The PDK used here is ASAP7 with modified .lib files: the timing, capacitance and power values were changed, while the .lef, .gds and wire RC files are unchanged. All results below are for the modified .lib, and differ from what the original PDK gives.

## src/rtl/cpu_run_ctrl_pkg.sv

```systemverilog
// cpu_run_ctrl_pkg: run-state encoding, result window size and program address tables
package cpu_run_ctrl_pkg;
  localparam int RES_BYTES = 16;
  localparam int LW = $clog2(RES_BYTES + 1);
  typedef enum logic [2:0] {S_IDLE, S_LAUNCH, S_CLEAR, S_RUN, S_CAPTURE, S_DRAIN, S_DONE} run_state_t;
  localparam logic [31:0] PROG_START [4] = '{32'h0000_0000, 32'h0000_0100, 32'h0000_0200, 32'h0000_0300};
  localparam logic [31:0] PROG_END [4] = '{32'h0000_00fc, 32'h0000_01fc, 32'h0000_02fc, 32'h0000_03fc};
  function automatic logic [31:0] prog_start(input logic [31:0] idx);
    return idx < 32'd4 ? PROG_START[idx[1:0]] : '0;
  endfunction
  function automatic logic [31:0] prog_end(input logic [31:0] idx);
    return idx < 32'd4 ? PROG_END[idx[1:0]] : '0;
  endfunction
endpackage

```

## src/rtl/res_byte_shifter.sv

```systemverilog
// res_byte_shifter: holds the captured result window and emits it byte 0 first over valid/ready
module res_byte_shifter
  import cpu_run_ctrl_pkg::*;
(
  input  logic                   clk,
  input  logic                   rst_n,
  input  logic                   load,
  input  logic [8*RES_BYTES-1:0] res,
  input  logic [LW-1:0]          len,
  input  logic                   out_ready,
  output logic                   out_valid,
  output logic [7:0]             out_data,
  output logic                   out_last
);
  logic [8*RES_BYTES-1:0] res_q;
  logic [LW-1:0] rem;
  always_ff @(posedge clk or negedge rst_n) begin
    if (!rst_n) begin
      res_q <= '0;
      rem <= '0;
    end else if (load) begin
      res_q <= res;
      rem <= len;
    end else if (out_valid && out_ready) begin
      res_q <= {8'h00, res_q[8*RES_BYTES-1:8]};
      rem <= rem - 1'b1;
    end
  end
  assign out_valid = rem != '0;
  assign out_data = res_q[7:0];
  assign out_last = rem == LW'(1);
endmodule

```

## src/rtl/cpu_run_ctrl.sv

```systemverilog
// cpu_run_ctrl: launches a CPU program run, waits for its result and streams the bytes out.
// Optional RUN_WATCHDOG_EN adds a CLEAR/RUN timeout that aborts to DONE with err_timeout.
module cpu_run_ctrl
  import cpu_run_ctrl_pkg::*;
#(
  parameter int NUM_PROGS = 4,
  parameter int ENCODE_HOLD = 4
`ifdef RUN_WATCHDOG_EN
  , parameter int TIMEOUT_CYC = 2**24
`endif
) (
  input  logic                         clk,
  input  logic                         rst_n,
  input  logic                         req_valid,
  output logic                         req_ready,
  input  logic [$clog2(NUM_PROGS)-1:0] req_prog,
  output logic                         cpu_encode,
  output logic [31:0]                  cpu_prognum,
  output logic [31:0]                  cpu_initialeip,
  output logic [31:0]                  cpu_endeip,
  input  logic                         cpu_finalflag,
  input  logic [127:0]                 cpu_finalres,
  input  logic [31:0]                  cpu_finallength,
  output logic                         out_valid,
  input  logic                         out_ready,
  output logic [7:0]                   out_data,
  output logic                         out_last,
  output logic                         done,
  output logic                         busy,
  output logic                         err_len,
  output logic                         err_timeout
);
  run_state_t state, nxt;
  logic [$clog2(ENCODE_HOLD)-1:0] enc_cnt;
  logic accept, over, wd_hit, hs_last;
  logic [LW-1:0] cap_len;
  assign accept = req_valid & req_ready;
  assign over = cpu_finallength > 32'(RES_BYTES);
  assign cap_len = over ? LW'(RES_BYTES) : cpu_finallength[LW-1:0];
  assign hs_last = out_valid & out_ready & out_last;
  assign req_ready = state == S_IDLE;
  assign busy = state != S_IDLE;
  assign done = state == S_DONE;
  assign cpu_encode = state == S_LAUNCH;
`ifdef RUN_WATCHDOG_EN
  logic [31:0] wd_cnt;
  logic waiting;
  assign waiting = state == S_CLEAR || state == S_RUN;
  assign wd_hit = waiting && wd_cnt == 32'(TIMEOUT_CYC - 1);
  always_ff @(posedge clk or negedge rst_n) begin
    if (!rst_n) begin
      wd_cnt <= '0;
      err_timeout <= 1'b0;
    end else begin
      wd_cnt <= accept ? '0 : waiting ? wd_cnt + 1'b1 : wd_cnt;
      err_timeout <= accept ? 1'b0 : (err_timeout | wd_hit);
    end
  end
`else
  assign wd_hit = 1'b0;
  assign err_timeout = 1'b0;
`endif
  always_ff @(posedge clk or negedge rst_n) begin
    if (!rst_n) begin
      state <= S_IDLE;
      enc_cnt <= '0;
      cpu_prognum <= '0;
      cpu_initialeip <= '0;
      cpu_endeip <= '0;
      err_len <= 1'b0;
    end else begin
      state <= nxt;
      enc_cnt <= state == S_LAUNCH ? enc_cnt + 1'b1 : '0;
      if (accept) begin
        cpu_prognum <= 32'(req_prog);
        cpu_initialeip <= prog_start(32'(req_prog));
        cpu_endeip <= prog_end(32'(req_prog));
      end
      err_len <= accept ? 1'b0 : (err_len | (state == S_CAPTURE && over));
    end
  end
  // A stale finalflag from the previous run must fall before a new rise is trusted
  always_comb begin
    nxt = state;
    case (state)
      S_IDLE:    nxt = accept ? S_LAUNCH : S_IDLE;
      S_LAUNCH:  nxt = enc_cnt == ($bits(enc_cnt))'(ENCODE_HOLD - 1) ? S_CLEAR : S_LAUNCH;
      S_CLEAR:   nxt = wd_hit ? S_DONE : !cpu_finalflag ? S_RUN : S_CLEAR;
      S_RUN:     nxt = cpu_finalflag ? S_CAPTURE : wd_hit ? S_DONE : S_RUN;
      S_CAPTURE: nxt = cap_len != '0 ? S_DRAIN : S_DONE;
      S_DRAIN:   nxt = hs_last ? S_DONE : S_DRAIN;
      S_DONE:    nxt = S_IDLE;
      default:   nxt = S_IDLE;
    endcase
  end
  res_byte_shifter u_shift (
    .clk       (clk),
    .rst_n     (rst_n),
    .load      (state == S_CAPTURE),
    .res       (cpu_finalres),
    .len       (cap_len),
    .out_ready (out_ready),
    .out_valid (out_valid),
    .out_data  (out_data),
    .out_last  (out_last)
  );
endmodule

```

## config.mk

```make
export PLATFORM = asap7
export DESIGN_NAME = cpu_run_ctrl
export DESIGN_NICKNAME = d
export VERILOG_FILES = /design/src/rtl/cpu_run_ctrl_pkg.sv /design/src/rtl/res_byte_shifter.sv /design/src/rtl/cpu_run_ctrl.sv
export SDC_FILE = /design/constraint.sdc
export NUM_CORES = 1
export LEC_CHECK = 0
export BUFFER_PORTS_ARGS = -buffer_cell BUFx2_ASAP7_75t_R
export CAP_MARGIN = 10
export CORE_MARGIN = 0.5
export CORE_UTILIZATION = 40
export CORNER = TC
export DETAILED_ROUTE_END_ITERATION = 10
export MAX_ROUTING_LAYER = M5
export SYNTH_ARGS = -nofsm -noshare
export SYNTH_HDL_FRONTEND = slang
export SYNTH_HIERARCHICAL = 1
export SYNTH_MINIMUM_KEEP_SIZE = 0
export SYNTH_SLANG_ARGS = --single-unit
export TC_NLDM_LIB_FILES = /design/modified/asap7sc7p5t_AO_RVT_TT_nldm_211120.lib /design/modified/asap7sc7p5t_INVBUF_RVT_TT_nldm_220122.lib /design/modified/asap7sc7p5t_OA_RVT_TT_nldm_211120.lib /design/modified/asap7sc7p5t_SIMPLE_RVT_TT_nldm_211120.lib /design/modified/asap7sc7p5t_SEQ_RVT_TT_nldm_220123.lib
export TNS_END_PERCENT = 30
```

## constraint.sdc

```tcl
# times in ps, capacitances in fF
create_clock -name clk -period 460 [get_ports clk]
set_input_delay 92 -clock clk [delete_from_list [all_inputs] [get_ports clk]]
set_output_delay 92 -clock clk [all_outputs]
set_load 5 [all_outputs]
```

## asap7_excerpts/config.mk

```make
# From asap7/config.mk (excerpt)
# The design's config.mk overrides what is set with ?=.
export DONT_USE_CELLS          = *x1p*_ASAP7* *xp*_ASAP7*
export DONT_USE_CELLS          += SDF* ICG*
export PLACE_DENSITY ?= 0.60
export MIN_ROUTING_LAYER       ?= M2
export MIN_CLK_ROUTING_LAYER   ?= M4
export MAX_ROUTING_LAYER       ?= M7
```

## asap7_excerpts/tech.lef

```lef
# From asap7/lef/asap7_tech_1x_201209.lef (excerpt)
LAYER M1
  TYPE ROUTING ;
  DIRECTION VERTICAL ;
  PITCH 0.036 ;
  WIDTH 0.018 ;
END M1
LAYER M2
  TYPE ROUTING ;
  DIRECTION HORIZONTAL ;
  WIDTH 0.018 ;
  PITCH 0.045 0.036 ;
END M2
LAYER M3
  TYPE ROUTING ;
  DIRECTION VERTICAL ;
  PITCH 0.036 ;
  WIDTH 0.018 ;
END M3
LAYER M4
  TYPE ROUTING ;
  DIRECTION HORIZONTAL ;
  PITCH 0.048 ;
  WIDTH 0.024 ;
END M4
LAYER M5
  TYPE ROUTING ;
  DIRECTION VERTICAL ;
  PITCH 0.048 ;
  WIDTH 0.024 ;
END M5
LAYER M6
  TYPE ROUTING ;
  DIRECTION HORIZONTAL ;
  PITCH 0.064 ;
  WIDTH 0.032 ;
END M6
LAYER M7
  TYPE ROUTING ;
  DIRECTION VERTICAL ;
  PITCH 0.064 ;
  WIDTH 0.032 ;
  TYPE ROUTING ;
  DIRECTION VERTICAL ;
END M7
# From asap7/lef/asap7sc7p5t_28_R_1x_220121a.lef (excerpt)
SITE asap7sc7p5t
  CLASS CORE ;
  SIZE 0.054 BY 0.270 ;
END asap7sc7p5t
```

## asap7_excerpts/setRC.tcl

```tcl
# From asap7/setRC.tcl (excerpt)
# Resistance in kohm and capacitance in fF, per um of wire. Final timing uses extracted values instead.
set_layer_rc -layer M2 -resistance 4.62311E-02 -capacitance 1.84542E-01
set_layer_rc -layer M3 -resistance 3.63251E-02 -capacitance 1.53955E-01
set_layer_rc -layer M4 -resistance 2.03083E-02 -capacitance 1.89434E-01
set_layer_rc -layer M5 -resistance 1.93005E-02 -capacitance 1.71593E-01
set_layer_rc -layer M6 -resistance 1.18619E-02 -capacitance 1.76146E-01
set_layer_rc -layer M7 -resistance 1.25311E-02 -capacitance 1.47030E-01
set_wire_rc -signal -resistance 3.23151E-02 -capacitance 1.73323E-01
set_wire_rc -clock -resistance 5.13971E-02 -capacitance 1.44549E-01
```

## asap7_excerpts/modified/cells.lib

```liberty
/* modified .lib (not the original values) */
/* An excerpt, not the whole library; the values are the modified ones that the flow read. Cells:
   for some kinds of gate, the type with the most total area after synthesis of the first run. It
   also covers part of the worst setup path after layout of the first run. Delay tables are given
   for some arcs of that path, cut to the rows and columns near its slews and loads. Further tables
   are examples, with their first few index points only. Units and nominal conditions, the same in
   each file, are given once. Everything else is left out. */
/* /design/modified/asap7sc7p5t_AO_RVT_TT_nldm_211120.lib (modified) */
library (asap7sc7p5t_AO_RVT_TT_nldm_211120) {
  delay_model : table_lookup;
  capacitive_load_unit (1,ff);
  leakage_power_unit : "1pW";
  time_unit : "1ps";
  voltage_unit : "1V";
  nom_voltage : 0.7;
  lu_table_template (delay_template_7x7_x1) {
    variable_1 : input_net_transition;
    variable_2 : total_output_net_capacitance;
  }
  power_lut_template (power_template_7x7_x1) {
    variable_1 : input_transition_time;
    variable_2 : total_output_net_capacitance;
  }
  cell (AO22x2_ASAP7_75t_R) {
    area : 0.1458;
    leakage_power () {
      value : 104.472;
    }
    pin (Y) {
      direction : output;
      function : "(A1 * A2) + (B1 * B2)";
      max_capacitance : 92.16;
      timing () {
        related_pin : "A1";
        timing_sense : positive_unate;
        timing_type : combinational;
        cell_rise (delay_template_7x7_x1) {
          index_1 ("5, 10, 20");
          index_2 ("1.44, 2.88, 5.76");
          values ( \
            "24.2024, 28.3696, 35.4864", \
            "25.5002, 29.6638, 36.78", \
            "28.0812, 32.2386, 39.3549" \
          );
        }
      }
      internal_power () {
        related_pin : "B2";
        when : "(!A1 * !A2 * B1)";
        rise_power (power_template_7x7_x1) {
          index_1 ("5, 10, 20");
          index_2 ("1.44, 2.88");
          values ( \
            "0.246571, 0.258621", \
            "0.240821, 0.252054", \
            "0.227506, 0.238483" \
          );
        }
      }
    }
    pin (A1) {
      direction : input;
      capacitance : 0.571417;
    }
    pin (A2) {
      direction : input;
      capacitance : 0.625719;
    }
    pin (B1) {
      direction : input;
      capacitance : 0.611642;
    }
    pin (B2) {
      direction : input;
      capacitance : 0.655078;
    }
  }
}
/* /design/modified/asap7sc7p5t_INVBUF_RVT_TT_nldm_220122.lib (modified) */
library (asap7sc7p5t_INVBUF_RVT_TT_nldm_211120) {
  lu_table_template (delay_template_7x7_x1) {
    variable_1 : input_net_transition;
    variable_2 : total_output_net_capacitance;
  }
  cell (BUFx2_ASAP7_75t_R) {
    area : 0.0729;
    leakage_power () {
      value : 83.2199;
    }
    pin (Y) {
      direction : output;
      function : "A";
      max_capacitance : 92.16;
      timing () {
        related_pin : "A";
        timing_sense : positive_unate;
        timing_type : combinational;
        cell_fall (delay_template_7x7_x1) {
          index_1 ("10, 20, 40");
          index_2 ("2.88, 5.76, 11.52");
          values ( \
            "27.4051, 33.616, 45.0368", \
            "31.6465, 37.7783, 49.3195", \
            "39.4375, 45.6727, 57.1396" \
          );
        }
      }
    }
    pin (A) {
      direction : input;
      capacitance : 0.625106;
    }
  }
  cell (INVx1_ASAP7_75t_R) {
    area : 0.04374;
    leakage_power () {
      value : 29.6721;
    }
    pin (Y) {
      direction : output;
      function : "!A";
      max_capacitance : 46.08;
    }
    pin (A) {
      direction : input;
      capacitance : 0.570334;
    }
  }
  cell (INVx2_ASAP7_75t_R) {
    area : 0.05832;
    pin (Y) {
      direction : output;
      function : "!A";
      max_capacitance : 92.16;
      timing () {
        related_pin : "A";
        timing_sense : negative_unate;
        timing_type : combinational;
        cell_fall (delay_template_7x7_x1) {
          index_1 ("40, 80, 160");
          index_2 ("1.44, 2.88");
          values ( \
            "15.3718, 21.0751", \
            "20.0561, 27.9454", \
            "25.8553, 36.7675" \
          );
        }
      }
    }
    pin (A) {
      direction : input;
      capacitance : 1.09739;
    }
  }
}
/* /design/modified/asap7sc7p5t_OA_RVT_TT_nldm_211120.lib (modified) */
library (asap7sc7p5t_OA_RVT_TT_nldm_211120) {
  lu_table_template (delay_template_7x7_x1) {
    variable_1 : input_net_transition;
    variable_2 : total_output_net_capacitance;
  }
  power_lut_template (power_template_7x7_x1) {
    variable_1 : input_transition_time;
    variable_2 : total_output_net_capacitance;
  }
  cell (OAI21x1_ASAP7_75t_R) {
    area : 0.11664;
    leakage_power () {
      value : 114.87;
    }
    pin (Y) {
      direction : output;
      function : "(!A1 * !A2) + (!B)";
      max_capacitance : 46.08;
      timing () {
        related_pin : "A1";
        timing_sense : negative_unate;
        timing_type : combinational;
        cell_rise (delay_template_7x7_x1) {
          index_1 ("5, 10, 20");
          index_2 ("0.72, 1.44, 2.88");
          values ( \
            "11.3648, 14.4995, 20.7209", \
            "13.0335, 16.1997, 22.4604", \
            "16.4947, 19.8253, 26.1077" \
          );
        }
      }
      internal_power () {
        related_pin : "B";
        when : "(!A1 * A2)";
        rise_power (power_template_7x7_x1) {
          index_1 ("5, 10, 20");
          index_2 ("0.72, 1.44, 2.88");
          values ( \
            "0.578027, 0.584236, 0.594211", \
            "0.56119, 0.572434, 0.576521", \
            "0.553874, 0.55716, 0.570122" \
          );
        }
      }
    }
    pin (A1) {
      direction : input;
      capacitance : 1.07903;
    }
    pin (A2) {
      direction : input;
      capacitance : 0.923922;
    }
    pin (B) {
      direction : input;
      capacitance : 1.21317;
    }
  }
}
/* /design/modified/asap7sc7p5t_SIMPLE_RVT_TT_nldm_211120.lib (modified) */
library (asap7sc7p5t_SIMPLE_RVT_TT_nldm_211120) {
  lu_table_template (delay_template_7x7_x1) {
    variable_1 : input_net_transition;
    variable_2 : total_output_net_capacitance;
  }
  cell (AND2x2_ASAP7_75t_R) {
    area : 0.08748;
    leakage_power () {
      value : 86.8759;
    }
    pin (Y) {
      direction : output;
      function : "(A * B)";
      max_capacitance : 92.16;
    }
    pin (A) {
      direction : input;
      capacitance : 0.44466;
    }
    pin (B) {
      direction : input;
      capacitance : 0.484216;
    }
  }
  cell (AND5x2_ASAP7_75t_R) {
    area : 0.2916;
    pin (Y) {
      direction : output;
      function : "(A * B * C * D * E)";
      max_capacitance : 368.64;
      timing () {
        related_pin : "A";
        timing_sense : positive_unate;
        timing_type : combinational;
        cell_rise (delay_template_7x7_x1) {
          index_1 ("40, 80");
          index_2 ("5.76, 11.52, 23.04");
          values ( \
            "61.062, 77.2018, 106.464", \
            "69.8896, 86.4894, 115.97" \
          );
        }
      }
    }
    pin (A) {
      direction : input;
      capacitance : 0.917622;
    }
    pin (B) {
      direction : input;
      capacitance : 0.873053;
    }
    pin (C) {
      direction : input;
      capacitance : 0.899593;
    }
    pin (D) {
      direction : input;
      capacitance : 0.871809;
    }
    pin (E) {
      direction : input;
      capacitance : 0.860139;
    }
  }
  cell (NAND2x1_ASAP7_75t_R) {
    area : 0.08748;
    leakage_power () {
      value : 62.9525;
    }
    pin (Y) {
      direction : output;
      function : "(!A) + (!B)";
      max_capacitance : 46.08;
      timing () {
        related_pin : "A";
        timing_sense : negative_unate;
        timing_type : combinational;
        cell_rise (delay_template_7x7_x1) {
          index_1 ("5, 10, 20");
          index_2 ("0.72, 1.44, 2.88");
          values ( \
            "12.0374, 15.4759, 22.1824", \
            "14.0273, 17.5786, 24.2628", \
            "18.2708, 21.7552, 28.5222" \
          );
        }
      }
    }
    pin (A) {
      direction : input;
      capacitance : 1.0991;
    }
    pin (B) {
      direction : input;
      capacitance : 1.09927;
    }
  }
  cell (NOR2x1_ASAP7_75t_R) {
    area : 0.08748;
    leakage_power () {
      value : 40.2108;
    }
    pin (Y) {
      direction : output;
      function : "(!A * !B)";
      max_capacitance : 46.08;
      timing () {
        related_pin : "A";
        timing_sense : negative_unate;
        timing_type : combinational;
        cell_rise (delay_template_7x7_x1) {
          index_1 ("5, 10");
          index_2 ("0.72, 1.44");
          values ( \
            "15.0987, 19.6631", \
            "17.5449, 22.1452" \
          );
        }
      }
    }
    pin (A) {
      direction : input;
      capacitance : 1.20163;
    }
    pin (B) {
      direction : input;
      capacitance : 1.22062;
    }
  }
  cell (OR4x1_ASAP7_75t_R) {
    area : 0.10206;
    leakage_power () {
      value : 38.1956;
    }
    pin (Y) {
      direction : output;
      function : "(A) + (B) + (C) + (D)";
      max_capacitance : 46.08;
      timing () {
        related_pin : "A";
        timing_sense : positive_unate;
        timing_type : combinational;
        cell_rise (delay_template_7x7_x1) {
          index_1 ("5, 10");
          index_2 ("0.72, 1.44, 2.88");
          values ( \
            "19.0301, 23.3527, 31.5631", \
            "21.4199, 25.7221, 33.9401" \
          );
        }
      }
    }
    pin (A) {
      direction : input;
      capacitance : 0.667716;
    }
    pin (B) {
      direction : input;
      capacitance : 0.618078;
    }
    pin (C) {
      direction : input;
      capacitance : 0.61351;
    }
    pin (D) {
      direction : input;
      capacitance : 0.6353;
    }
  }
  cell (TIEHIx1_ASAP7_75t_R) {
    area : 0.04374;
    leakage_power () {
      value : 0.534868;
    }
    pin (H) {
      direction : output;
      function : "1";
    }
  }
  cell (XOR2x2_ASAP7_75t_R) {
    area : 0.16038;
    leakage_power () {
      value : 131.612;
    }
    pin (Y) {
      direction : output;
      function : "(A * !B) + (!A * B)";
      max_capacitance : 92.16;
      timing () {
        related_pin : "A";
        timing_sense : positive_unate;
        timing_type : combinational;
        when : "!B";
        cell_rise (delay_template_7x7_x1) {
          index_1 ("5, 10, 20");
          index_2 ("1.44, 2.88");
          values ( \
            "40.0913, 46.8907", \
            "42.1908, 48.9855", \
            "46.0837, 52.8467" \
          );
        }
      }
    }
    pin (A) {
      direction : input;
      capacitance : 1.06817;
    }
    pin (B) {
      direction : input;
      capacitance : 1.12756;
    }
  }
}
/* /design/modified/asap7sc7p5t_SEQ_RVT_TT_nldm_220123.lib (modified) */
library (asap7sc7p5t_SEQ_RVT_TT_nldm_220123) {
  lu_table_template (delay_template_7x7) {
    variable_1 : input_net_transition;
    variable_2 : total_output_net_capacitance;
  }
  power_lut_template (passive_power_template_7x1) {
    variable_1 : input_transition_time;
  }
  cell (DFFASRHQNx1_ASAP7_75t_R) {
    area : 0.37908;
    leakage_power () {
      value : 204.874;
    }
    pin (QN) {
      direction : output;
      function : "IQN";
      max_capacitance : 46.08;
      timing () {
        related_pin : "CLK";
        timing_sense : non_unate;
        timing_type : rising_edge;
        cell_rise (delay_template_7x7) {
          index_1 ("10, 20, 40, 80");
          index_2 ("2.88, 5.76, 11.52");
          values ( \
            "92.088, 111.557, 145.061", \
            "96.7296, 116.192, 149.724", \
            "104.422, 123.89, 157.389", \
            "115.327, 134.795, 168.319" \
          );
        }
      }
    }
    pin (CLK) {
      direction : input;
      capacitance : 0.587882;
      internal_power () {
        when : "(!D * !RESETN * !SETN * !QN)";
        rise_power (passive_power_template_7x1) {
          index_1 ("5, 10, 20");
          values ( \
            "0.259004, 0.256185, 0.251451" \
          );
        }
      }
    }
    pin (D) {
      direction : input;
      capacitance : 0.713332;
    }
    pin (RESETN) {
      direction : input;
      capacitance : 0.939533;
    }
    pin (SETN) {
      direction : input;
      capacitance : 1.3709;
    }
    ff (IQN,IQNN) {
      clear : "!SETN";
      clocked_on : "CLK";
      next_state : "!D";
      preset : "!RESETN";
    }
  }
}
```

The following results are with the modified .lib, not the original.
* Use of the excerpt's cells after synthesis of the first run
Instances and area:
- DFFASRHQNx1 | number 142, area 53.829 um^2
- OAI21x1 | number 123, area 14.347 um^2
- AO22x2 | number 91, area 13.268 um^2
- BUFx2 | number 150, area 10.935 um^2
- NAND2x1 | number 122, area 10.673 um^2
- INVx1 | number 28, area 1.225 um^2
- AND2x2 | number 9, area 0.787 um^2
- NOR2x1 | number 9, area 0.787 um^2
- OR4x1 | number 5, area 0.510 um^2
- AND5x2 | number 1, area 0.292 um^2
- XOR2x2 | number 1, area 0.160 um^2
- INVx2 | number 2, area 0.117 um^2
- TIEHIx1 | number 2, area 0.087 um^2
- other types (22) | number 242, area 28.693 um^2
- all cells | number 927, area 135.711 um^2

* Slew, load and delay along the final worst setup path of the first run
Loads are pin plus wire capacitance. Wire resistance can move a delay away from a plain table lookup.
Launch: path type register to output, clock arrival at the launching flip-flop 109.4 ps
Arc by arc:
- DFFASRHQNx1 | timing arc CLK to QN, edges rise to rise, input wire delay 0.0 ps, slew at the input 22.4 ps, fanout 6, load 4.44 fF, arc delay 108.0 ps, arrival at the output 217.4 ps
- AND5x2 | timing arc A to Y, edges rise to rise, input wire delay 0.4 ps, slew at the input 74.9 ps, fanout 4, load 7.72 fF, arc delay 74.0 ps, arrival at the output 291.8 ps
- INVx2 | timing arc A to Y, edges rise to fall, input wire delay 0.8 ps, slew at the input 56.6 ps, fanout 3, load 2.44 fF, arc delay 21.7 ps, arrival at the output 314.4 ps
- BUFx2 | timing arc A to Y, edges fall to fall, input wire delay 0.3 ps, slew at the input 25.4 ps, fanout 1, load 5.37 fF, arc delay 38.7 ps, arrival at the output 353.5 ps
At the end point: arrival time 354.0 ps, required time 368.0 ps, setup slack 14.0 ps

The following results are with the modified .lib, not the original.
==> summary.md, run 1 <==
| Metric | Value |
|---|---|
| Number of violations reported at the end of detailed-routing iteration 0 | `186` |
| Max-capacitance violation count | `0` |
| Total wirelength of the detailed-routed design | `2940 µm` |
| Number of buffers added on ports | `193` |
| Commonest non-fill, non-tap cell in the layout | `BUFx2` |
| Number of rows created at floorplan | `68` |
| FMAX | `2240 MHz` |
| Power density relative to cell area | `15200 nW/µm²` |
| Worst-case hold slack | `9.45 ps` |
| TritonCTS clock tree | `done` |
| Area growth syn-to-layout | `23.4%` |
| Die footprint | `377 µm²` |
| Worst reg2reg path startpoint | `u_shift/rem[1]` |
| Post-route insts no fill | `1486` |
| Launching element type of the critical path | `register` |
| Number of top-level design ports | `279` |
| Detail Placement HPWL | `1870 µm` |
| Min-Delay Endpoint | `cpu_endeip[7]` |
| CTS sink cnt | `142` |
| Mapped Cells | `927` |
| Synth Area per Inst | `0.146 µm²` |
| Clock latency reported for the late side of the worst-skew pair | `110 ps` |
| Largest net degree at the start of global routing | `99` |
| Reported leakage power | `80.0 nW` |
| Cells after DPL | `1317` |
| Pre-antenna DRT Iters | `3` |
| CTS root buffer | `BUFx4` |
| Worst endpoint required time | `368 ps` |
| Share of the core filled with cells | `49.7%` |
| Endpoint of the most critical register-to-register path | `u_shift/res_q[30]` |
| Core area | `337 µm²` |
| Initial Utilization | `40.3%` |
| Part of the cycle the worst path needs | `97.0%` |
| Vias in the first global route | `9680` |
| Maximum fanout count along the critical path | `6` |
| Total DRC errors in the routed layout | `0` |
| Worst Max-Slew Pin Slew | `232 ps` |
| Number of nets in the finished design | `1504` |
| Type of the setup path with the least slack | `reg2out` |
| Leading cell types in the layout, fill and taps excluded | `BUFx2, DFFASRHQNx1, TIEHIx1` |
| Post-Synthesis Cell Area | `136 µm²` |
| Final count of pins violating max slew | `0` |
| Avg WL per Cell | `1.98 µm` |
| Clock tree skew after final layout | `8.35 ps` |
| Fillers | `1736` |
| RSZ-0062 raised after global routing | `no` |
| Reg2reg path depth | `4` |
| Worst slew slack as a fraction of its limit | `27.5%` |
| Die boundary width | `19.4 µm` |
| Startpoint of the worst hold path | `req_valid` |
| Number of stages on the worst hold path | `2` |
| Post-route setup TNS | `0 ps` |
| Weighted congestion at the end of routability-driven global placement | `0.596` |
| Clock slew at reported path FFs | `22 ps` |
| Internal reg-to-reg setup slack | `44 ps` |
| Wire length of the first global-routing pass | `4700 µm` |
| Final antenna diode count | `0` |
| GRT Overall Usage | `12.3%` |
| Vias per cell | `6.66` |
| Status | `finished, final reports clean` |
| Worst IR drop on VDD | `3.61 mV` |
| Chip Height | `19.4 µm` |
| Final min period | `446 ps` |
| Max Root-Sink Buffers | `2` |
| CTS buffer count | `17` |
| Kind of capture point of the worst setup path | `output port` |
| Arr. time, crit path | `354 ps` |
| Final hold violation count | `0` |
| Yosys warns | `33` |
| Distinct cell type count after synthesis | `35` |
| H-tree lvl count | `4` |
| Number of nets with antenna violations after detailed routing | `0` |
| Classification of the worst-slack hold path | `in2reg` |
| Portion of the post-synthesis area used by sequential elements | `39.7%` |
| Share of post-route cells with drive strength above 1 | `46.0%` |
| Gr ovfl total | `0` |
| Total number of vias | `9901` |
| Synthesized flop and latch total | `142` |
| Final setup violation count | `0` |
sequential cells by signal, indices dropped and copies added (netlist names):
register        flops
cpu_initialeip      1
cpu_endeip          1
cpu_prognum         1
enc_cnt             2
u_shift/res_q     128
u_shift/rem         5
err_len             1
state               3
layout make-up:
type	count	area [µm²]	share of cell area [%]
multi-input cells	565	63.1	37.7
flip-flops and latches	142	53.8	32.1
clock buffers	21	5.12	3.06
inverters	30	1.46	0.871
well taps	136	3.97	2.37
tie cells	227	9.93	5.93
repair buffers	354	28.3	16.9
clock inverters	11	1.82	1.09
cells in the mapped netlist:
cell type | instances | area [µm²]
AOI221x1 | 1 | 0.204
AND3x1 | 7 | 0.612
OA21x2 | 126 | 12.9
OR3x1 | 5 | 0.437
AND5x2 | 1 | 0.292
TIELOx1 | 1 | 0.0437
BUFx5 | 2 | 0.233
AND4x1 | 3 | 0.306
BUFx3 | 10 | 0.875
AND5x1 | 1 | 0.117
AND4x2 | 1 | 0.117
BUFx2 | 150 | 10.9
BUFx12f | 14 | 3.67
AO221x1 | 2 | 0.292
NOR2x1 | 9 | 0.787
AND2x2 | 9 | 0.787
DFFASRHQNx1 | 142 | 53.8
OR5x1 | 4 | 0.467
NAND2x1 | 122 | 10.7
AOI21x1 | 2 | 0.233
BUFx6f | 11 | 1.60
NAND3x1 | 1 | 0.160
AO22x1 | 37 | 4.86
OR4x1 | 5 | 0.510
AOI211x1 | 1 | 0.175
OAI21x1 | 123 | 14.3
INVx2 | 2 | 0.117
AO22x2 | 91 | 13.3
INVx1 | 28 | 1.22
OA211x2 | 2 | 0.233
XOR2x2 | 1 | 0.160
NOR3x1 | 2 | 0.321
OR2x6 | 1 | 0.175
AO21x1 | 8 | 0.700
TIEHIx1 | 2 | 0.0875
report_power, final:
part           internal (W)  switching (W)
Combinational      0.000761       0.000431
Clock              0.000383       0.000189
Sequential         0.000613       0.000173
Total               0.00176       0.000793
logic make-up after synthesis:
group | share of synthesized area, %
and+or+nand+nor | 11.6
AOI/OAI and AO/OA | 34.8
DFF | 39.7
xor gates and xnor gates | 0.118
buffers and inverters | 13.8
other | 0.0967
per-stage QoR:
step / cell area, µm² / power (W) / worst slack (ps)
floorplan: 146 / 0.00187 / 41.1
finish: 167 / 0.00255 / 14.0
global route: 167 / 0.00262 / 0.176
global placement: 151 / 0.00195 / 23.5
detailed placement: 151 / 0.00195 / 16.8
CTS: 167 / 0.00255 / 1.58
how the worst max path moves through the flow:
stage	from	endpoint	slack, ps
after floorplan	state[1]	u_shift/res_q[104]	41
after global placement	cpu_finallength[23]	u_shift/rem[0]	23
after detailed placement	cpu_finallength[21]	u_shift/rem[0]	17
after CTS	u_shift/rem[1]	out_valid	2
after global routing	u_shift/rem[1]	out_valid	0.2
final	u_shift/rem[1]	out_valid	14
repair_timing:
item | 4_1_cts | 5_1_grt
pin swaps | 0 | 1
hold buffers | 126 | 8
resized for setup | 0 | 0
hold endpoints to repair | 157 | 8
setup endpoints to repair | 1 | 2
setup buffers | 2 | 1
per-layer routing:
metal / routed length [µm] / global-route usage [%]
M2: 1200 / 22.5
M3: 1450 / 18.6
M4: 172 / 2.24
M5: 127 / 3.13
M6: 0 / -
M7: 0 / -
critical path: stages (launching register included):
cell	delay [ps]
DFFASRHQNx1	108
AND5x2	74
INVx2	22
BUFx2	39
Power figures use the tool's default switching activity.
==> inputs of run 2 (changes only) <==
==> constraint.sdc (replaced) <==
# times in ps, capacitances in fF
create_clock -name clk -period 460 [get_ports clk]
set_input_delay 46 -clock clk [delete_from_list [all_inputs] [get_ports clk]]
set_output_delay 46 -clock clk [all_outputs]
set_load 5 [all_outputs]
The following results are with the modified .lib, not the original.
==> summary.md, run 2 (synthesized netlist as in run 1, its figures left out) <==
| Metric | Value |
|---|---|
| Pre-antenna DRT Iters | `4 (+1)` |
| Total number of vias | `11200 (+13%)` |
| Cell with the largest stage delay on the worst path | `DFFASRHQNx1` |
| Critical Path Most Common Cell | `BUFx6f` |
| GRT Overall Usage | `13.2% (+0.91 points)` |
| Slowest Stage Delay on Critical Path | `110 ps (+2 ps)` |
| Launching element type of the critical path | `register` |
| TritonCTS clock tree | `done` |
| Initial Utilization | `40.3% (unchanged)` |
| Area of the multi-input gates | `63.1 µm² (unchanged)` |
| CTS root buffer | `BUFx4` |
| Total wirelength of the detailed-routed design | `3200 µm (+8.5%)` |
| Worst Max-Slew Pin Slew | `211 ps (-21.3 ps)` |
| Number of top-level design ports | `279 (unchanged)` |
| Number of rows created at floorplan | `68 (unchanged)` |
| Post-route setup TNS | `0 ps (unchanged)` |
| H-tree lvl count | `4 (unchanged)` |
| Status | `finished, final reports clean` |
| Gr ovfl total | `0 (unchanged)` |
| CTS sink cnt | `142 (unchanged)` |
| Number of buffers added on ports | `193 (unchanged)` |
| Reg2reg path depth | `7 (+3)` |
| RSZ-0062 raised after global routing | `no` |
| Part of the cycle the worst path needs | `98.2% (+1.2 points)` |
| Commonest non-fill, non-tap cell in the layout | `BUFx2` |
| Reported leakage power | `90.9 nW (+14%)` |
| Total DRC errors in the routed layout | `0 (unchanged)` |
| Core area | `337 µm² (unchanged)` |
| Max-capacitance violation count | `0 (unchanged)` |
| Maximum fanout count along the critical path | `71 (+65)` |
| Avg WL per Cell | `1.81 µm (-8.4%)` |
| Arr. time, crit path | `537 ps (+183 ps)` |
| Area taken by flip-flops and latches | `53.8 µm² (unchanged)` |
| Kind of capture point of the worst setup path | `register` |
| Clock slew at reported path FFs | `21 ps (about the same)` |
| WP buf/inv | `5 (+3)` |
| Worst endpoint required time | `545 ps (+177 ps)` |
| Worst IR drop on VDD | `4.41 mV (+22%)` |
| Wire length of the first global-routing pass | `5030 µm (+7.0%)` |
| Levels on crit path | `7 (+4)` |
| Leading cell types in the layout, fill and taps excluded | `BUFx2, DFFASRHQNx1, TIEHIx1` |
| Number of stages on the worst hold path | `5 (+3)` |
| Number of violations reported at the end of detailed-routing iteration 0 | `251 (+35%)` |
| Final count of pins violating max slew | `0 (unchanged)` |
| Max Root-Sink Buffers | `2 (unchanged)` |
| Type of the setup path with the least slack | `reg2reg` |
| Chip Height | `19.4 µm (unchanged)` |
| Vias in the first global route | `10400 (+7.8%)` |
| Detail Placement HPWL | `1920 µm (+2.7%)` |
| Top delay family on crit path | `buffers and inverters` |
| Clock tree skew after final layout | `8.38 ps (+0.0275 ps)` |
| Share of post-route cells with drive strength above 1 | `55.2% (+9.2 points)` |
| Most flop-heavy register | `u_shift/res_q` |
| Worst slew slack as a fraction of its limit | `34.2% (+6.7 points)` |
| Slack of the critical path | `8.42 ps (-5.57 ps)` |
| Number of nets in the finished design | `1779 (+18%)` |
| Area growth syn-to-layout | `37.4%` |
| Final setup violation count | `0 (unchanged)` |
| Die boundary width | `19.4 µm (unchanged)` |
| Final min period | `452 ps (+5.57 ps)` |
| Vias per cell | `6.35 (-4.7%)` |
| Fillers | `1783 (+2.7%)` |
| Biggest regs | `u_shift/res_q: 128 flops, u_shift/rem: 5 flops, state: 3 flops` |
| Classification of the worst-slack hold path | `in2reg` |
| Pre-CTS setup slack | `50.6 ps (+33.8 ps)` |
| CTS buffer count | `17 (unchanged)` |
| Weighted congestion at the end of routability-driven global placement | `0.589 (-1.1%)` |
| Ordered list of cells on the worst path | `INVx1 > NAND2x1 > INVx4 > BUFx6f > BUFx6f > AO22x2 > BUFx2` |
| Number of nets with antenna violations after detailed routing | `0 (unchanged)` |
| FMAX | `2210 MHz (-1.2%)` |
| Largest net degree at the start of global routing | `77 (-22%)` |
| Max reg flops | `128 (unchanged)` |
| Clock latency reported for the late side of the worst-skew pair | `113 ps (+3 ps)` |
| Final hold violation count | `0 (unchanged)` |
| Worst-case hold slack | `8.40 ps (-1.04 ps)` |
| Final antenna diode count | `0 (unchanged)` |
| Power density relative to cell area | `15400 nW/µm² (+0.96%)` |
| Die footprint | `377 µm² (unchanged)` |
run 2: path summary, 6_finish.rpt:
kind / slack (ps) / startpoint / endpoint
max reg2reg: 8 / state[2] / u_shift/res_q[54]
max in group asynchronous: 371 / rst_n / u_shift/res_q[93]
min: 8 / cpu_finallength[3] / u_shift/rem[3]
min reg2reg: 93 / err_len / err_len
min in group asynchronous: 12 / rst_n / u_shift/res_q[63]
max: 8 / state[2] / u_shift/res_q[54]
run 2: metrics by stage:
stage | cells | cell area [µm²] | total power, W | utilization (%)
floorplan | 1151 | 146 | 0.00187 | -
global placement | 1319 | 150 | 0.00194 | 44.4
detailed placement | 1319 | 150 | 0.00195 | 44.4
CTS | 1622 | 176 | 0.00275 | 52.3
global route | 1761 | 186 | 0.00295 | 55.3
finish | 1761 | 186 | 0.00287 | 55.3
run 2: repair_timing:
item,in CTS,in global routing
setup buffers,0,0
hold buffers,271,139
endpoints found under the hold margin,201,50
run 2: metal layers:
layer | global-route usage [%] | wire length [µm] | share of wire (%) | up-vias
M4 | 2.56 | 192 | 6.0 | 174
M5 | 3.29 | 127 | 4.0 | 0
M1 | - | - | - | 4296
M7 | - | 0 | 0 | -
M2 | 23.9 | 1260 | 39 | 6139
M3 | 20.2 | 1620 | 51 | 577
M6 | - | 0 | 0 | 0
run 2: where the power goes:
| part | switching (W) | internal [W] |
|---|---|---|
| sequential | 0.000179 | 0.000614 |
| clock | 0.000191 | 0.000362 |
| combinational | 0.000493 | 0.00103 |
run 2: area by class of cell:
cell class	instances	share of cell area (%)
clock buffer	22	2.63
clock inverter	10	0.946
inverter	30	0.782
multi-input combinational	565	33.8
sequential	142	28.9
tap	136	2.13
tie	227	5.32
timing repair buffer	629	25.5
run 2: worst min-delay path: cells and delay by family:
kind / cells / cell delay (ps)
AND/OR/NAND/NOR: 1 / 24
buffers and inverters: 3 / 51
AO/OA/AOI/OAI: 1 / 19
==> inputs of run 3 (changes only) <==
Settings changed: BUFFER_PORTS_ARGS -buffer_cell BUFx2_ASAP7_75t_R to default, DONT_BUFFER_PORTS from default to 1, SKIP_LAST_GASP from default to 1.
The following results are with the modified .lib, not the original.
==> summary.md, run 3 (synthesized netlist as in run 1, its figures left out) <==
| Metric | Value |
|---|---|
| Classification of the worst-slack hold path | `in2reg` |
| WP buf/inv | `4 (-1)` |
| Reported leakage power | `85.6 nW (-5.7%)` |
| Combinational fraction of design power | `53.6% (+0.6 points)` |
| Slowest Stage Delay on Critical Path | `115 ps (+5 ps)` |
| Post-route insts no fill | `1661 (-5.7%)` |
| Final hold violation count | `28 (+28)` |
| Worst endpoint required time | `545 ps (about the same)` |
| CTS sink cnt | `142 (unchanged)` |
| Number of nets in the finished design | `1681 (-5.5%)` |
| Fillers | `1679 (-5.8%)` |
| Proportion of power drawn by the clock network | `18.0% (-1.3 points)` |
| Largest net degree at the start of global routing | `145 (+88%)` |
| Biggest regs | `u_shift/res_q: 128 flops, u_shift/rem: 5 flops, state: 3 flops` |
| Avg WL per Cell | `1.91 µm (+5.5%)` |
| Cell with the largest stage delay on the worst path | `DFFASRHQNx1` |
| Final min period | `441 ps (-11.0 ps)` |
| RSZ-0062 raised after global routing | `no` |
| Clock slew at reported path FFs | `21 ps (about the same)` |
| Vias in the first global route | `9500 (-9.0%)` |
| Worst-case hold slack | `-24.2 ps (-32.6 ps)` |
| Final count of pins violating max slew | `34 (+34)` |
| Violations in the final reports | `negative hold slack, max-slew violations` |
| CTS buffer count | `17 (unchanged)` |
| CTS root buffer | `BUFx4` |
| Chip Height | `19.4 µm (unchanged)` |
| Kind of capture point of the worst setup path | `register` |
| Weighted congestion at the end of routability-driven global placement | `0.592 (+0.42%)` |
| Worst Max-Slew Pin Slew | `362 ps (+151 ps)` |
| Part of the cycle the worst path needs | `95.8% (-2.4 points)` |
| H-tree lvl count | `4 (unchanged)` |
| Detail Placement HPWL | `1770 µm (-8.0%)` |
| Arr. time, crit path | `526 ps (-11 ps)` |
| Wire length on M3 | `1600 µm (-1.2%)` |
| Worst slew slack as a fraction of its limit | `-13.1% (-47 points)` |
| Gr ovfl total | `0 (unchanged)` |
| Switch share | `30.2% (+0.093 points)` |
| Cell-internal power | `0.00195 W (-2.6%)` |
| GRT Overall Usage | `12.5% (-0.77 points)` |
| Detailed-routed wire length on M4 | `245 µm (+28%)` |
| Final setup violation count | `0 (unchanged)` |
| Ordered list of cells on the worst path | `AND5x2 > BUFx6f > BUFx3 > OA21x2 > AO22x2 > BUFx2 > BUFx2` |
| Share of post-route cells with drive strength above 1 | `52.3% (-2.9 points)` |
| Status | `finished with violations` |
| Worst IR drop on VDD | `4.13 mV (-6.2%)` |
| Number of rows created at floorplan | `68 (unchanged)` |
| Number of buffers added on ports | `0 (-100%)` |
| Wire length of the first global-routing pass | `4680 µm (-7.1%)` |
| Total wirelength of the detailed-routed design | `3180 µm (-0.47%)` |
| Type of the setup path with the least slack | `reg2reg` |
| Sw power | `0.000845 W (-2.2%)` |
| Launching element type of the critical path | `register` |
| Max Root-Sink Buffers | `2 (unchanged)` |
| Initial Utilization | `40.3% (unchanged)` |
| Register share of total power | `28.4% (+0.7 points)` |
| Max-capacitance violation count | `0 (unchanged)` |
| Top delay family on crit path | `buffers and inverters` |
| Routed M2 length | `1200 µm (-5.0%)` |
| Pre-antenna DRT Iters | `4 (unchanged)` |
| Core area | `337 µm² (unchanged)` |
| Post-CTS setup buffer count | `0 (unchanged)` |
| Cells after DPL | `1121 (-15%)` |
| Vias per cell | `6.66 (+4.8%)` |
| Leading cell types in the layout, fill and taps excluded | `BUFx2, DFFASRHQNx1, TIEHIx1` |
| Final antenna diode count | `0 (unchanged)` |
| Max reg flops | `128 (unchanged)` |
| Maximum fanout count along the critical path | `31 (-56%)` |
| Critical Path Most Common Cell | `BUFx2` |
| Number of violations reported at the end of detailed-routing iteration 0 | `187 (-25%)` |
| Commonest non-fill, non-tap cell in the layout | `BUFx2` |
| Total DRC errors in the routed layout | `0 (unchanged)` |
| Power density relative to cell area | `15700 nW/µm² (+2.2%)` |
| Most flop-heavy register | `u_shift/res_q` |
| Clock latency reported for the late side of the worst-skew pair | `111 ps (-2 ps)` |
| Die footprint | `377 µm² (unchanged)` |
| TritonCTS clock tree | `done` |
| Post-route setup TNS | `0 ps (unchanged)` |
| Clock tree skew after final layout | `7.81 ps (-0.571 ps)` |
| FMAX | `2270 MHz (+2.5%)` |
| Number of top-level design ports | `279 (unchanged)` |
| Die boundary width | `19.4 µm (unchanged)` |
| Area growth syn-to-layout | `31.2%` |
| Number of nets with antenna violations after detailed routing | `0 (unchanged)` |
| Total number of vias | `11100 (-1.1%)` |
## run 3: cell types whose count changed in the layout (fill, tap and decap cells not counted)
cell	before	now
BUFx2	600	508
BUFx6f	14	9
BUFx3	13	11
CKINVDCx5p33	3	1
BUFx24	4	3
BUFx8	1	2
CKINVDCx6p67	0	1
CKINVDCx8	1	0
INVx2	1	2
INVx3	3	2
INVx4	6	7
## run 3: path summary, 6_finish.rpt
| kind | start | end | slack (ps) | depth (start not counted) |
|---|---|---|---|---|
| worst min register to register | u_shift/rem[4] | u_shift/rem[4] | 100 | 2 |
| worst max register to register | u_shift/rem[2] | u_shift/res_q[99] | 19 | 7 |
| min in group asynchronous | rst_n | u_shift/res_q[88] | 11 | 4 |
| max in group asynchronous | rst_n | u_shift/res_q[27] | 326 | 5 |
| worst min-delay path | cpu_finalres[30] | u_shift/res_q[30] | -24 | 3 |
| worst max-delay path | u_shift/rem[2] | u_shift/res_q[99] | 19 | 7 |
## run 3: routing by layer
layer | global-route usage [%] | vias up | share of wire (%)
M1 | - | 4098 | -
M2 | 22.2 | 6098 | 38
M3 | 18.4 | 689 | 50
M4 | 2.88 | 175 | 7.7
M5 | 3.73 | 0 | 4.5
M6 | - | 0 | 0
M7 | - | - | 0
## run 3: area by class of cell
type | count | area (µm²) | area share, %
clock buffer | 21 | 4.48 | 2.51
tie | 227 | 9.93 | 5.58
tap | 136 | 3.97 | 2.23
inverter | 30 | 1.47 | 0.827
sequential | 142 | 53.8 | 30.2
clock inverter | 9 | 1.21 | 0.680
timing repair buffer | 531 | 40.1 | 22.5
multi-input combinational | 565 | 63.1 | 35.4
## run 3: through the flow
stage                     instance area [µm²]  worst slack [ps]  util (%)  total power (W)
after CTS                                 158              34.2      46.8          0.00266
after detailed placement                  135              64.9      40.0          0.00186
after global routing                      178              12.2      52.8          0.00287
after global placement                    135              68.4      40.0          0.00185
final                                     178              19.4      52.8          0.00280
after floorplan                           146              41.1         -          0.00187
## run 3: tightest hold or removal path: stages
cell and delay, ps:
BUFx2 18, AO22x2 22, BUFx2 21
## run 3: power groups by stage
| stage | registers, W | clock network [W] | logic [W] |
|---|---|---|---|
| final | 0.000794 | 0.000504 | 0.00150 |
| after global routing | 0.000806 | 0.000523 | 0.00154 |
| after CTS | 0.000793 | 0.000509 | 0.00136 |
| after detailed placement | 0.000803 | 0 | 0.00105 |
| after global placement | 0.000800 | 0 | 0.00105 |
| after floorplan | 0.000785 | 0 | 0.00108 |
## run 3: repair_timing
item,in CTS,in global routing
hold buffers,232,278
setup endpoints to repair,0,0
endpoints found under the hold margin,282,152
